`config.mk`:
```
export PLATFORM = asap7
export DESIGN_NAME = key_debounce
export DESIGN_NICKNAME = d
export VERILOG_FILES = /design/src/rtl/key_debounce.sv
export SDC_FILE = /design/constraint.sdc
export NUM_CORES = 1
export LEC_CHECK = 0
export BUFFER_PORTS_ARGS = -buffer_cell BUFx2_ASAP7_75t_R
export CORE_ASPECT_RATIO = 0.75
export CORE_MARGIN = 1
export CORE_UTILIZATION = 29
export CORNER = WC
export DETAILED_ROUTE_END_ITERATION = 12
export PLACE_DENSITY = 0.54
export SLEW_MARGIN = 20
export SYNTH_ARGS = -nofsm -noshare
export SYNTH_HDL_FRONTEND = slang
export SYNTH_SLANG_ARGS = --single-unit
export TNS_END_PERCENT = 10
```
`constraint.sdc`:
```
# times in ps, capacitances in fF
create_clock -name i_clk -period 1330 [get_ports i_clk]
set_input_delay 266 -clock i_clk [delete_from_list [all_inputs] [get_ports i_clk]]
set_output_delay 266 -clock i_clk [all_outputs]
set_load 1 [all_outputs]
```
`src/rtl/key_debounce.sv`:
```
// key_debounce: synchronise, debounce and edge-detect one active-low pushbutton.
// Define KEY_AUTO_REPEAT_EN to add hold-to-repeat o_press pulses.
module key_debounce #(
  parameter int DEBOUNCE_CYCLES = 10000,
  parameter int CNT_W           = 24,
  parameter int REPEAT_DELAY    = 500000,
  parameter int REPEAT_PERIOD   = 100000
) (
  input  logic i_clk,
  input  logic i_rst,
  input  logic i_key,
  output logic o_level,
  output logic o_press,
  output logic o_release
);
  typedef enum logic [1:0] {IDLE, PRESS_WAIT, PRESSED, RELEASE_WAIT} state_t;
  localparam logic [CNT_W-1:0] DB_LAST = CNT_W'(DEBOUNCE_CYCLES - 1);
  logic [1:0] sync_q;
  logic key_s;
  state_t state_q, state_d;
  logic [CNT_W-1:0] cnt_q, cnt_d;
  logic level_q, level_d;
  logic press_q, press_d;
  logic release_q, release_d;
  logic rpt_hit;
  // Synchroniser resets to released so a key held through reset is seen as a fresh press
  assign key_s = ~sync_q[1];
  always_ff @(posedge i_clk or negedge i_rst) begin
    if (!i_rst) begin
      sync_q    <= 2'b11;
      state_q   <= IDLE;
      cnt_q     <= '0;
      level_q   <= 1'b0;
      press_q   <= 1'b0;
      release_q <= 1'b0;
    end else begin
      sync_q    <= {sync_q[0], i_key};
      state_q   <= state_d;
      cnt_q     <= cnt_d;
      level_q   <= level_d;
      press_q   <= press_d;
      release_q <= release_d;
    end
  end
  // A bounce takes priority over the counter reaching its final value
  always_comb begin
    state_d   = state_q;
    cnt_d     = cnt_q;
    level_d   = level_q;
    press_d   = 1'b0;
    release_d = 1'b0;
    case (state_q)
      IDLE: begin
        if (key_s) begin
          state_d = PRESS_WAIT;
          cnt_d   = '0;
        end
      end
      PRESS_WAIT: begin
        if (!key_s) state_d = IDLE;
        else if (cnt_q == DB_LAST) begin
          state_d = PRESSED;
          press_d = 1'b1;
          level_d = 1'b1;
        end else cnt_d = cnt_q + 1'b1;
      end
      PRESSED: begin
        if (!key_s) begin
          state_d = RELEASE_WAIT;
          cnt_d   = '0;
        end else press_d = rpt_hit;
      end
      RELEASE_WAIT: begin
        if (key_s) state_d = PRESSED;
        else if (cnt_q == DB_LAST) begin
          state_d   = IDLE;
          release_d = 1'b1;
          level_d   = 1'b0;
        end else cnt_d = cnt_q + 1'b1;
      end
      default: state_d = IDLE;
    endcase
  end
`ifdef KEY_AUTO_REPEAT_EN
  localparam logic [CNT_W-1:0] RD_LAST = CNT_W'(REPEAT_DELAY - 1);
  localparam logic [CNT_W-1:0] RP_LAST = CNT_W'(REPEAT_PERIOD - 1);
  logic [CNT_W-1:0] rpt_cnt_q, rpt_cnt_d;
  logic rpt_armed_q, rpt_armed_d;
  assign rpt_hit = (state_q == PRESSED) && key_s && (rpt_cnt_q == (rpt_armed_q ? RP_LAST : RD_LAST));
  always_ff @(posedge i_clk or negedge i_rst) begin
    if (!i_rst) begin
      rpt_cnt_q   <= '0;
      rpt_armed_q <= 1'b0;
    end else begin
      rpt_cnt_q   <= rpt_cnt_d;
      rpt_armed_q <= rpt_armed_d;
    end
  end
  // Held-time freezes across a release bounce and clears once the key is back to idle
  always_comb begin
    rpt_cnt_d   = rpt_cnt_q;
    rpt_armed_d = rpt_armed_q;
    if (state_q == IDLE || state_q == PRESS_WAIT) begin
      rpt_cnt_d   = '0;
      rpt_armed_d = 1'b0;
    end else if (state_q == PRESSED && key_s) begin
      rpt_cnt_d   = rpt_hit ? '0 : rpt_cnt_q + 1'b1;
      rpt_armed_d = rpt_armed_q | rpt_hit;
    end
  end
`else
  assign rpt_hit = 1'b0;
`endif
  assign o_level   = level_q;
  assign o_press   = press_q;
  assign o_release = release_q;
endmodule
```
==> reports/results.tsv <==
metric	value	unit
area_delta_synth_final	11.4	%
wl_m4	68	um
grt_max_degree	32	
drv_slew	0	
place.gp.congestion	0.525	
yosysWarnings	1	
final_common_cell	INVx1	
max_freq	1670	MHz
netlist.area_leader.share	0.401	
routedWlPerCell	1.98	um
wl_m3	249	um
worstMarginPinSlew	216	ps
synth-seq-area-share	0.401	
hold_buffers	0	
cts_setup_buffers	0	
hold_start	sync_q[0]$_DFF_PN1_	
yosysTopAreaCell	DFFASRHQNx1	
start_util	0.303	
gr-usage-all-layers	0.0547	
globalRouteOverflowTotal	0	
cts_max_level	2	
hold_depth	1	
ys_seq_elements	31	
placed_cells	299	
yosys.area_share.adder	0	
period_share	0.450	
grt_pass1_wl	969	um
drt_wl_total	612	um
multi_input_area	14.6	um^2
fin_setup_tns	0	ps
maxCapViolations	0	
rr_worst_depth	6	
power.total	34.5	uW
powerDensity	1060	mW/mm^2
worstSetupStartpointType	register	
fill_cells	449	
status	finished clean	
synth_ff_type	DFFASRHQNx1	
die_w	13.6	um
synth_cells	214	
cts_tree	built	
firstDrtPassIters	2	
clk_pin_slew	31	ps
m2_length	284	um
cts-root-buf	BUFx4	
cp.required	1376	ps
rsz0062_at_grt	false	
synth-xor-area-share	0.00547	
synthSimpleGateAreaFrac	0.332	
r2r-end	cnt_q[13]$_DFFE_PN0P_	
hpwlAfterDp	421	um
num_vias	2191	
rows	31	
num-nets-final	249	
min_to	sync_q[1]$_DFF_PN1_	
path_class	reg -> reg	
async_flop_share	1.00	
mostFrequentLayoutCells	INVx1 (32), DFFASRHQNx1 (31), TIEHIx1 (31), OR3x1 (25)	
regArea	11.8	um^2
cts_resized	0	
synth_cell_type_count	37	
ant_nets	0	
drc	0	
setup_viol	0	
cts_sinks	31	
layout.cells.non_filler	309	
slew_headroom	0.326	
core_area	96.7	um^2
fin_crit	598	ps
avgSynthCellArea	0.137	um^2
synthTopCellsByArea	DFFASRHQNx1 (40%), OR3x1 (7.5%), INVx1 (4.8%)	
worstReg2RegStart	cnt_q[1]$_DFFE_PN0P_	
avgViaCountPerCell	7.09	
hold_path.class	reg -> reg	
reg2reg_slack	732	ps
crit_arrival	644	ps
place_area	31.4	um^2
die-area	146	um^2
port_buffers	5	
pin_count	6	
vdd_drop_max	358	uV
clk_path_buf_depth	2	
syn-cell-area	29.3	um^2
hold_viol	0	
synth_comb_area_leader	simple AND/OR/NAND/NOR gates	
end_kind	register	
finClkSkew	5.32	ps
cts_buffers	5	
drtIter0Drc	38	
clock_latency	79	ps
drive_gt1_frac	0.231	
synth_compound_area_frac	0.161	
die_y	10.7	um
grt_pass1_vias	1871	
cp_max_fo	14	
design_area	32.7	um^2
insertedDiodeCount	0	
leakage	333	nW
-- kinds of logic (layout without fill, tap and decap cells) --
logic type / after synthesis / after routing
buf+inv: 46 / 49
compound gates: 38 / 38
other cells: 1 / 31
flops: 31 / 31
simple gates: 97 / 97
xor+xnor: 1 / 1
-- worst max-delay path, stage by stage, from the launching register on --
cell	delay [ps]
DFFASRHQNx1	115
OR3x1	85
OR5x1	85
OR5x1	115
NAND2x2	79
INVx3	48
AOI22x1	31
-- state kept, by name, indices dropped and copies added, names as in the netlist --
name / flops
o_press: 1
sync_q: 2
o_release: 1
o_level: 1
state_q: 2
cnt_q: 24
-- synthesized netlist by cell type, types with 2 or more instances --
cell,number
AOI22x1,8
AO32x1,3
BUFx2,3
NOR3x1,3
BUFx4,2
AND4x2,3
OA211x2,4
INVx1,32
AND3x1,9
BUFx6f,5
NAND3x1,4
OA22x2,5
BUFx3,2
AND2x2,7
OR5x2,2
OR2x2,6
AND4x1,5
OR3x1,25
NOR2x1,9
OA21x2,2
NAND2x1,5
DFFASRHQNx1,31
OAI21x1,4
OR4x1,6
AO21x1,4
AO21x2,5
OR4x2,3
AOI211x1,2
OR5x1,4
AND5x1,4
-- area by class of cell --
type / instances / area share
tie cells: 31 / 0.0415
repair buffers: 8 / 0.0223
clock buffers: 8 / 0.0286
inverters: 33 / 0.0451
multi-input cells: 136 / 0.448
flip-flops and latches: 31 / 0.360
well taps: 62 / 0.0553
-- layer usage --
layer	track usage	share of wire	vias up
M3	0.0872	0.41	144
M4	0.0181	0.11	13
M5	0.0145	0.016	0
M6	0	0	0
M7	0	0	-
M1	-	-	796
M2	0.150	0.46	1238
-- per-stage QoR --
stage	hold WS [ps]	utilization	setup WS, ps
floorplan	67.2	-	828
global placement	67.3	0.325	751
detailed placement	68.9	0.325	742
CTS	68.8	0.335	739
global route	70.9	0.338	713
finish	68.8	0.338	732
-- power breakdown --
part | total, mW | switching, mW | internal (mW)
sequential | 0.0136 | 0.000532 | 0.0130
clock | 0.0172 | 0.00738 | 0.00980
combinational | 0.00377 | 0.00246 | 0.00105
total | 0.0345 | 0.0104 | 0.0238
-- worst max-delay path by stage --
stage                              start                    end  slack, ps  depth (start not counted)
finish              cnt_q[1]$_DFFE_PN0P_  cnt_q[13]$_DFFE_PN0P_        732                          6
global route        cnt_q[0]$_DFFE_PN0P_   cnt_q[8]$_DFFE_PN0P_        713                          6
CTS                 cnt_q[1]$_DFFE_PN0P_  cnt_q[19]$_DFFE_PN0P_        739                          6
detailed placement  cnt_q[1]$_DFFE_PN0P_  cnt_q[19]$_DFFE_PN0P_        742                          6
global placement    cnt_q[0]$_DFFE_PN0P_  cnt_q[12]$_DFFE_PN0P_        751                          6
floorplan           cnt_q[0]$_DFFE_PN0P_  cnt_q[18]$_DFFE_PN0P_        828                          8
Note: power is estimated with default switching activity, not from simulation.
